File: config.mk
export PLATFORM = ihp-sg13g2
export DESIGN_NAME = tdm_demux_1to4
export DESIGN_NICKNAME = d
export VERILOG_FILES = /design/src/rtl/tdm_demux_1to4.sv
export SDC_FILE = /design/constraint.sdc
export NUM_CORES = 1
export LEC_CHECK = 0
export BUFFER_PORTS_ARGS = -buffer_cell sg13g2_buf_2
export CAP_MARGIN = 20
export CORE_MARGIN = 25
export CORE_UTILIZATION = 40
export CTS_CLUSTER_SIZE = 5
export DETAILED_ROUTE_END_ITERATION = 6
export GPL_ROUTABILITY_DRIVEN = 0
export PLACE_DENSITY = 0.58
export SYNTH_ARGS = -nofsm -noshare
export SYNTH_HDL_FRONTEND = slang
export SYNTH_SLANG_ARGS = --single-unit
File: constraint.sdc
create_clock -name clk -period 1.6 [get_ports clk]
set_input_delay 0.48 -clock clk [delete_from_list [all_inputs] [get_ports clk]]
set_output_delay 0.48 -clock clk [all_outputs]
set_load 0.02 [all_outputs]
File: src/rtl/tdm_demux_1to4.sv
// tdm_demux_1to4: recovers four channels (a,b,c,d) from a time-multiplexed
// sample stream framed by a start-of-frame marker on the channel-a slot.
// A frame is collected in shadow registers and presented on ch_a..ch_d in
// one step, so a partial frame never reaches the outputs.
module tdm_demux_1to4 #(
    parameter int WIDTH = 8
) (
    input  logic             clk,
    input  logic             rst,
    input  logic [WIDTH-1:0] din,
    input  logic             din_valid,
    input  logic             din_sof,
    output logic [WIDTH-1:0] ch_a,
    output logic [WIDTH-1:0] ch_b,
    output logic [WIDTH-1:0] ch_c,
    output logic [WIDTH-1:0] ch_d,
    output logic             out_valid,
    output logic [1:0]       sel,
    output logic             locked,
    output logic             frame_err,
    output logic [7:0]       frame_cnt
);

    typedef enum logic {
        HUNT   = 1'b0,
        LOCKED = 1'b1
    } state_t;

    state_t                     state_q, state_d;
    logic [1:0]                 sel_q, sel_d;
    logic [2:0][WIDTH-1:0]      shadow_q, shadow_d;
    logic [3:0][WIDTH-1:0]      ch_q, ch_d_nx;
    logic                       out_valid_q, out_valid_d;
    logic                       frame_err_q, frame_err_d;
    logic [7:0]                 frame_cnt_q, frame_cnt_d;

    // Next-state and next-output decode for one accepted sample.
    // NOTE: every signal gets a default first so no path leaves a value
    // unassigned; otherwise synthesis infers a latch.
    always_comb begin
        state_d     = state_q;
        sel_d       = sel_q;
        shadow_d    = shadow_q;
        ch_d_nx     = ch_q;
        frame_cnt_d = frame_cnt_q;
        out_valid_d = 1'b0;
        frame_err_d = 1'b0;

        if (din_valid) begin
            unique case (state_q)
                HUNT: begin
                    // Unsynchronised samples are dropped silently.
                    if (din_sof) begin
                        shadow_d[0] = din;
                        sel_d       = 2'd1;
                        state_d     = LOCKED;
                    end
                end
                LOCKED: begin
                    if (sel_q == 2'd0) begin
                        if (din_sof) begin
                            shadow_d[0] = din;
                            sel_d       = 2'd1;
                        end else begin
                            // Missing sync: drop sample and go back to hunting.
                            frame_err_d = 1'b1;
                            sel_d       = 2'd0;
                            state_d     = HUNT;
                        end
                    end else if (din_sof) begin
                        // Early sync: abandon the partial frame, restart on this one.
                        frame_err_d = 1'b1;
                        shadow_d[0] = din;
                        sel_d       = 2'd1;
                    end else begin
                        unique case (sel_q)
                            2'd1: shadow_d[1] = din;
                            2'd2: shadow_d[2] = din;
                            default: begin
                                // Slot d completes the frame; publish all four at once.
                                ch_d_nx[0]  = shadow_q[0];
                                ch_d_nx[1]  = shadow_q[1];
                                ch_d_nx[2]  = shadow_q[2];
                                ch_d_nx[3]  = din;
                                out_valid_d = 1'b1;
                                frame_cnt_d = frame_cnt_q + 8'd1;
                            end
                        endcase
                        sel_d = sel_q + 2'd1;
                    end
                end
                default: begin
                    state_d = HUNT;
                    sel_d   = 2'd0;
                end
            endcase
        end
    end

    // State and output registers with synchronous reset taking priority.
    // NOTE: sequential state uses non-blocking assignments so every register
    // samples the pre-edge values regardless of statement order.
    always_ff @(posedge clk) begin
        if (rst) begin
            // NOTE: the shadow array is only three words, so it is reset like
            // any other register; that also keeps stale data from leaking out.
            state_q     <= HUNT;
            sel_q       <= 2'd0;
            shadow_q    <= '0;
            ch_q        <= '0;
            out_valid_q <= 1'b0;
            frame_err_q <= 1'b0;
            frame_cnt_q <= 8'd0;
        end else begin
            state_q     <= state_d;
            sel_q       <= sel_d;
            shadow_q    <= shadow_d;
            ch_q        <= ch_d_nx;
            out_valid_q <= out_valid_d;
            frame_err_q <= frame_err_d;
            frame_cnt_q <= frame_cnt_d;
        end
    end

    assign ch_a      = ch_q[0];
    assign ch_b      = ch_q[1];
    assign ch_c      = ch_q[2];
    assign ch_d      = ch_q[3];
    assign out_valid = out_valid_q;
    assign frame_err = frame_err_q;
    assign frame_cnt = frame_cnt_q;
    assign sel       = sel_q;
    assign locked    = (state_q == LOCKED);

endmodule

# Word-level counts from Yosys, hierarchy flattened
# Index checks and enable logic that the tools add are counted.
# op_classes
n_bitwise	5
reduce_logical	9
n_eq_ne	3
muxes	12
addsub	2
# ops
cell	count
AND reduction 5 bit	3
adder 8 x 1 -> 8 bit (second input constant)	1
two-way mux 8 bit	1
two-way mux 1 bit	6
two-way mux 2 bit	3
inverter 1 bit	5
OR reduction 5 bit	1
one-hot mux 2 bit (2 select lines)	1
AND reduction 2 bit	2
OR reduction 3 bit	1
adder 2 x 1 -> 2 bit (second input constant)	1
equality test 2 x 1 -> 1 bit (second input constant)	1
equality test 2 bit (second input constant)	1
logical NOT 2 bit	1
inequality test 2 bit (second input constant)	1
one-hot mux 1 bit (2 select lines)	1
OR reduction 2 bit	1
# word_totals
word_cells	43
out_inout_bits	45
input_bits	12
register_bits	69

# Depth between registers and ports, before layout
# Gate-level depths: netlist (run 1).
# logic_depth
ltp_word	4
depth_mapped	7
ltp_nobuf	4

# Least setup slack after synthesis (run 1)
# No wires, ideal clock.
# synth_path
kind	input-to-reg
startpoint	in din_sof
endpoint	reg ch_q, in the netlist ch_b[0]
setup_slack_ps	306
setup_time_ps	128
path_stages	6
required_time_ps	1472
path_buffers	2
arrival_time_ps	1166
path_cell_list	nand2b_1 > buf_4 > nor3_2 > buf_8 > nand2_2 > a21oi_2
# synth_between
elab_chain_cells	2
# synth_lines
item	line	source
from (decl)	12	input logic din_sof,
inverter 1 bit (no source line)	-	
AND reduction 5 bit (no source line)	-	
to (signal assigned)	118	ch_q <= ch_d_nx;
to (decl)	32	logic [3:0][WIDTH-1:0] ch_q, ch_d_nx;
# No other way between the ends.
# A chain may end at the register's enable or synchronous reset.

# Final worst setup path (run 1)
# layout_path
startpoint	reg sel_q[0] (netlist: sel[0])
endpoint	out sel[0]
# layout_rtl
item	line	source
from (decl)	30	logic [1:0] sel_q, sel_d;
from (signal assigned)	116	sel_q <= sel_d;
to (decl)	18	output logic [1:0] sel,
# No word-level cell between the ends.

==> results.toml, run 1 <==
[final_layout]
antenna_cells = 0
seqCellArea_um2 = 3380
final_cell_mix = "71 x nand2_1, 69 x dfrbpq_1, 69 x tiehi"
layout_commonest_cell = "nand2_1"
drive_above_1_share_pct = 31.2
nets = 481
multiInputGateArea_um2 = 2160
area_growth_pct = 26.2
fill_cells = 819

[clocking]
cts_setup_buffers = 0
path_clk_slew_ps = 30
cts_hold_buf = 0
cts_made_buffers = 17
cts_tree = "done"
htree_levels = 4
cts_root_buffer = "buf_4"
cts_resized = 0
clock_sinks = 69
cts_buffer_depth = 2
worstSkewPairLatency_ps = 330

[yosys]
synthSimpleGateAreaFrac_pct = 22.5
synth_compound_area_share_pct = 12.7
synth_area_leaders = "dfrbpq_1 58%, nand2_1 8.9%, a21oi_2 7.5%"
synth.cell_area_um2 = 5780
synthDominantCellAreaShare_pct = 58.5
synthCells = 314
yosysWarnings = 1
synthXorXnorAreaFrac_pct = 1.76
avgSynthCellArea_um2 = 18.4
synth.area.mux_share_pct = 0.314
synth_comb_area_leader = "simple AND/OR/NAND/NOR gates"
synth_top_cell_by_area = "dfrbpq_1"
ys_types = 27
ys_seq_elements = 69
synth-seq-area-share_pct = 58.5

[global_route]
gr-total-overflow = 0
grt_pass1_vias = 2611
grt_usage_pct = 5.30
antenna_found_initial = 0
grt_pass1_wl_um = 17000
grt_max_degree = 17

[setup_path]
cp_max_fo = 8
cp_slowest_stage_delay_ps = 260
cp.depth = 1
r2r_end = "ch_d[1]"
critPathSlowestCell = "dfrbpq_1"
cp.required_ps = 1120
crit_path_start = "sel[0]"
r2r_start = "sel[0]"
cp-end-kind = "output port"
crit_family = "flip-flops"
critical_path_buf_inv_count = 1
reg2reg_depth = 6
critPathKind = "flip-flop to output port"
crit_path_cell_trace = "buf_2"
cp-start-kind = "flip-flop"
r2r_slack_ps = 430
cp.arrival_ps = 740

[run]
maxCapViolations = 0

[min_path]
min_from = "shadow_q[8]"
hold_depth = 2
hold_path.class = "flip-flop to flip-flop"
holdPathEnd = "ch_b[0]"

[place]
portBuffers = 56
post-place-ws_ps = 132
dp.final_hpwl_um = 8170

[die]
core_area_um2 = 14000
die_height_um = 170
tapCellCount = 0
die_area_um2 = 29000
initial_utilization_pct = 41.3
die_w_um = 170
ioPinCount = 57
placementRows = 31

[sta]
timing.slew.headroom_pct = 89.2
hold_violations = 0
timing.fmax_ghz = 0.821
setup_tns_ps = 0
drv_fanout = 1
clock_skew_ps = 2.51
setup_viol = 0
rsz0062_at_grt = "false"
worst_slew_pin_slew_ps = 272
worst_slack_ps = 382
period_share_pct = 76.1
fin_crit_ps = 1220
maxSlewViolCount = 0

[outcome]
status = "finished, violations left"
violations = "max-fanout violations"

[routing]
drtAntennaViolNets = 0
drt_wl_total_um = 10600
vias_per_cell = 4.92
drc = 0
via_count = 2350
dr.pass1.iters = 4
dr_wl_metal4_um = 33
wl_metal3_um = 4540
metal2_length_um = 5990
wl_per_cell_um = 22.1
drtIter0Drc = 102

[pwr]
vdd_drop_max_uv = 8890
p_leak_nw = 451
powerDensity_nw_per_um2 = 510
-- area by class of cell --
class / instances / area share, %
flip-flops and latches: 69 / 46.3
multi-input cells: 220 / 29.6
repair buffers: 88 / 10.7
clock inverters: 11 / 0.820
inverters: 4 / 0.298
clock buffers: 17 / 5.37
tie cells: 69 / 6.86
-- worst register-to-register path, stage by stage, from the launching register on --
cell and delay, ps:
dfrbpq_1 260, nand2b_1 170, nor3_2 140, buf_2 170, buf_2 170, nand2_2 80
a21oi_2 60
-- cells in the mapped netlist --
cell type and n:
nand3b_1 2, nor3_2 2, a21oi_1 30, dfrbpq_1 69, nor3_1 2, buf_1 12
nor4_1 4, and2_1 1, nand2_2 30, xnor2_1 7, nand3_1 2, tiehi 1
or3_1 1, inv_1 4, nand2b_1 19, nor2b_1 1, a21oi_2 30, nand2_1 71
mux2_1 1, o21ai_1 2, nor4_2 1, a22oi_1 1, buf_4 2, buf_2 3
nand4_1 1, nor2_1 12, buf_8 3
-- worst max path at each step --
stage	slack, ps	endpoint
after CTS	360	sel[0]
final	380	sel[0]
after floorplan	310	ch_b[0]
after global placement	140	ch_d[4]
after detailed placement	130	ch_a[4]
after global routing	310	sel[1]
-- metal layers --
metal   share of wire, %  track usage, %
Metal2                57            13.2
Metal3                43            8.49
Metal5                 0               0
Metal4              0.31               0
-- cells by family (layout without fill, tap and decap cells) --
logic type	Yosys count	count (layout)
flops	69	69
buf+inv	24	120
other cells	1	69
compound gates	63	63
simple gates	149	149
mux	1	1
xor+xnor	7	7
-- stage by stage --
stage	cell area [µm²]	util [%]	total power, mW	cells	hold slack [ps]
2_1_floorplan	6280	-	2.43	382	274
3_3_place_gp	6850	48.9	2.47	450	280
3_5_place_dp	6850	48.9	2.47	450	283
4_1_cts	7300	52.1	3.75	478	286
5_1_grt	7300	52.1	3.85	478	270
6_report	7300	52.1	3.72	478	293
-- power breakdown --
| group | switching, mW | internal, mW |
|---|---|---|
| clock network | 0.499 | 0.773 |
| logic | 0.0701 | 0.0245 |
| registers | 0.00738 | 2.35 |
| total | 0.577 | 3.15 |
-- state kept, by name (all words and copies together), names as in the netlist, 2 cells and up --
| name | cells |
|---|---|
| shadow_q | 24 |
| ch_a | 8 |
| ch_b | 8 |
| ch_c | 8 |
| ch_d | 8 |
| frame_cnt | 8 |
| sel | 2 |
No activity file was read; power rests on OpenSTA's default activity.
==> run 2: changes to the inputs <==
--- a/config.mk
+++ b/config.mk
@@ -5,6 +5,7 @@
 export SDC_FILE = /design/constraint.sdc
 export NUM_CORES = 1
 export LEC_CHECK = 0
+export ABC_AREA = 1
 export BUFFER_PORTS_ARGS = -buffer_cell sg13g2_buf_2
 export CAP_MARGIN = 20
 export CORE_MARGIN = 25
@@ -12,7 +13,7 @@
 export CTS_CLUSTER_SIZE = 5
 export DETAILED_ROUTE_END_ITERATION = 6
 export GPL_ROUTABILITY_DRIVEN = 0
-export PLACE_DENSITY = 0.58
+export PLACE_DENSITY = 0.59
 export SYNTH_ARGS = -nofsm -noshare
 export SYNTH_HDL_FRONTEND = slang
 export SYNTH_SLANG_ARGS = --single-unit
==> constraint.sdc (replaced) <==
create_clock -name clk -period 1.17 [get_ports clk]
set_input_delay 0.351 -clock clk [delete_from_list [all_inputs] [get_ports clk]]
set_output_delay 0.351 -clock clk [all_outputs]
set_load 0.02 [all_outputs]
==> results.toml, run 2 <==
[outcome]
status = "finished, violations left"
violations = "max-fanout violations"

[sta]
drv_fanout = 1
hold_slack_ps = 171
timing.slew.headroom_pct = 92.5
setup_tns_ps = 0
hold_violations = 0
worst_slack_ps = 145
timing.fmax_ghz = 0.976
period_share_pct = 87.6
maxSlewViolCount = 0
rsz0062_at_grt = "false"
setup_viol = 0
clock_skew_ps = 7.18
worst_slew_pin_slew_ps = 189
fin_crit_ps = 1030

[final_layout]
antenna_cells = 0
layout_commonest_cell = "tiehi"
final_cell_mix = "69 x tiehi, 68 x dfrbpq_1, 63 x buf_2"
nets = 468
final_core_util_pct = 56.0
drive_above_1_share_pct = 21.3
area_growth_pct = 33.3
regMostFlops = "shadow_q"
largest_reg_flops = 24
design_area_um2 = 6980
layout.cells.non_filler = 465

[setup_path]
cp.required_ps = 820
r2r_end = "ch_b[7]"
r2r_start = "sel[1]"
crit_path_start = "frame_cnt[6]"
cp-start-kind = "flip-flop"
critical_path_buf_inv_count = 1
cp.arrival_ps = 670
cp_slowest_stage_delay_ps = 220
reg2reg_depth = 7
critPathKind = "flip-flop to output port"
cp-end-kind = "output port"
crit_path_cell_trace = "buf_2"
crit_family = "flip-flops"
critPathSlowestCell = "dfrbpq_1"
r2r_slack_ps = 140
cp_max_fo = 4

[clocking]
cts_root_buffer = "buf_4"
cts_setup_buffers = 0
cts_buffer_depth = 2
cts_made_buffers = 17
cts_hold_buf = 0
htree_levels = 4
cts_tree = "done"
path_clk_slew_ps = 30
cts_resized = 0
worstSkewPairLatency_ps = 330
clock_sinks = 69

[die]
placementRows = 29
die_area_um2 = 27000
ioPinCount = 57
die_height_um = 164
tapCellCount = 0
core_area_um2 = 12500
initial_utilization_pct = 42.0
die_w_um = 164

[run]
maxCapViolations = 0

[routing]
drtAntennaViolNets = 0
vias_per_cell = 4.90
dr.pass1.iters = 4
wl_per_cell_um = 21.6
drt_wl_total_um = 10100
drc = 0
metal2_length_um = 5700
via_count = 2278
wl_metal3_um = 4290
dr_wl_metal4_um = 58
drtIter0Drc = 72

[global_route]
grt_pass1_vias = 2403
antenna_found_initial = 0
grt_usage_pct = 5.30
grt_max_degree = 17
grt_pass1_wl_um = 15500
gr-total-overflow = 0

[place]
post_dp_cell_area_um2 = 6530
place_inst = 437
portBuffers = 56
post-place-ws_ps = -47.1
dp.final_hpwl_um = 8000

[yosys]
yosysWarnings = 1
avgSynthCellArea_um2 = 18.2
netlist_top_cells_count = "69 x dfrbpq_1, 60 x a21oi_1, 57 x o21ai_1, 38 x inv_1, 10 x nor2_1"
synth_most_common_cell = "dfrbpq_1"
synth_top_cell_by_area = "dfrbpq_1"
synthDominantCellAreaShare_pct = 64.5
synth_area_leaders = "dfrbpq_1 65%, a21oi_1 10%, o21ai_1 9.9%"
synth.cell_area_um2 = 5240
ys.flop_type = "dfrbpq_1"
ys_seq_elements = 69
synth-seq-area-share_pct = 64.5
ys_types = 22
synthCells = 288

[pwr]
powerDensity_nw_per_um2 = 728
p_leak_nw = 373
finalPower_mw = 5.08
vdd_drop_max_uv = 8030

[min_path]
min_from = "rst"
hold_depth = 2
hold_path.class = "primary input to flip-flop"
holdPathEnd = "locked"
## run 2: cell count changes after synthesis, moves of 4 or more
cell	before	now
a21oi_1	30	60
a21oi_2	30	0
buf_1	12	8
inv_1	4	38
nand2_1	71	7
nand2_2	30	3
nand2b_1	19	3
nor2b_1	1	5
nor3_1	2	7
nor4_1	4	0
o21ai_1	2	57
xnor2_1	7	1
## run 2: cells by family (layout without fill, tap and decap cells)
group,count (synthesis),in the layout,share of synthesized area (%)
and+or+nand+nor,43,43,7.31
other,1,69,0.139
buffers and inverters,57,166,7.51
AOI/OAI and AO/OA,117,117,20.3
DFF,69,69,64.5
xor gates and xnor gates,1,1,0.277
## run 2: area by class of cell
class | instances | area, µm²
Inverter | 39 | 214
Timing Repair Buffer | 99 | 976
Fill cell | 728 | 5490
Multi-Input combinational cell | 161 | 1460
Tie cell | 69 | 501
Clock inverter | 11 | 59.9
Sequential cell | 69 | 3380
Clock buffer | 17 | 392
## run 2: worst max path at each step
stage / to / slack (ps) / cells past startpoint
floorplan: shadow_q[13] / 100 / 7
global route: ch_a[6] / 20 / 6
global placement: shadow_q[11] / -20 / 9
CTS: ch_b[7] / 110 / 7
finish: frame_cnt[6] / 140 / 1
detailed placement: ch_a[4] / -50 / 8
## run 2: layer usage
layer	vias to the layer above	part of all wire, %	GRT usage (%)
Metal2	966	57	13.6
Metal1	1289	-	-
Metal5	-	0	0
Metal3	23	43	8.24
Metal4	0	0.58	0
## run 2: power breakdown
| part | total [mW] | switching, mW | internal (mW) |
|---|---|---|---|
| clock | 1.71 | 0.656 | 1.06 |
| combinational | 0.141 | 0.0985 | 0.0424 |
| sequential | 3.23 | 0.00970 | 3.22 |
| total | 5.08 | 0.765 | 4.32 |
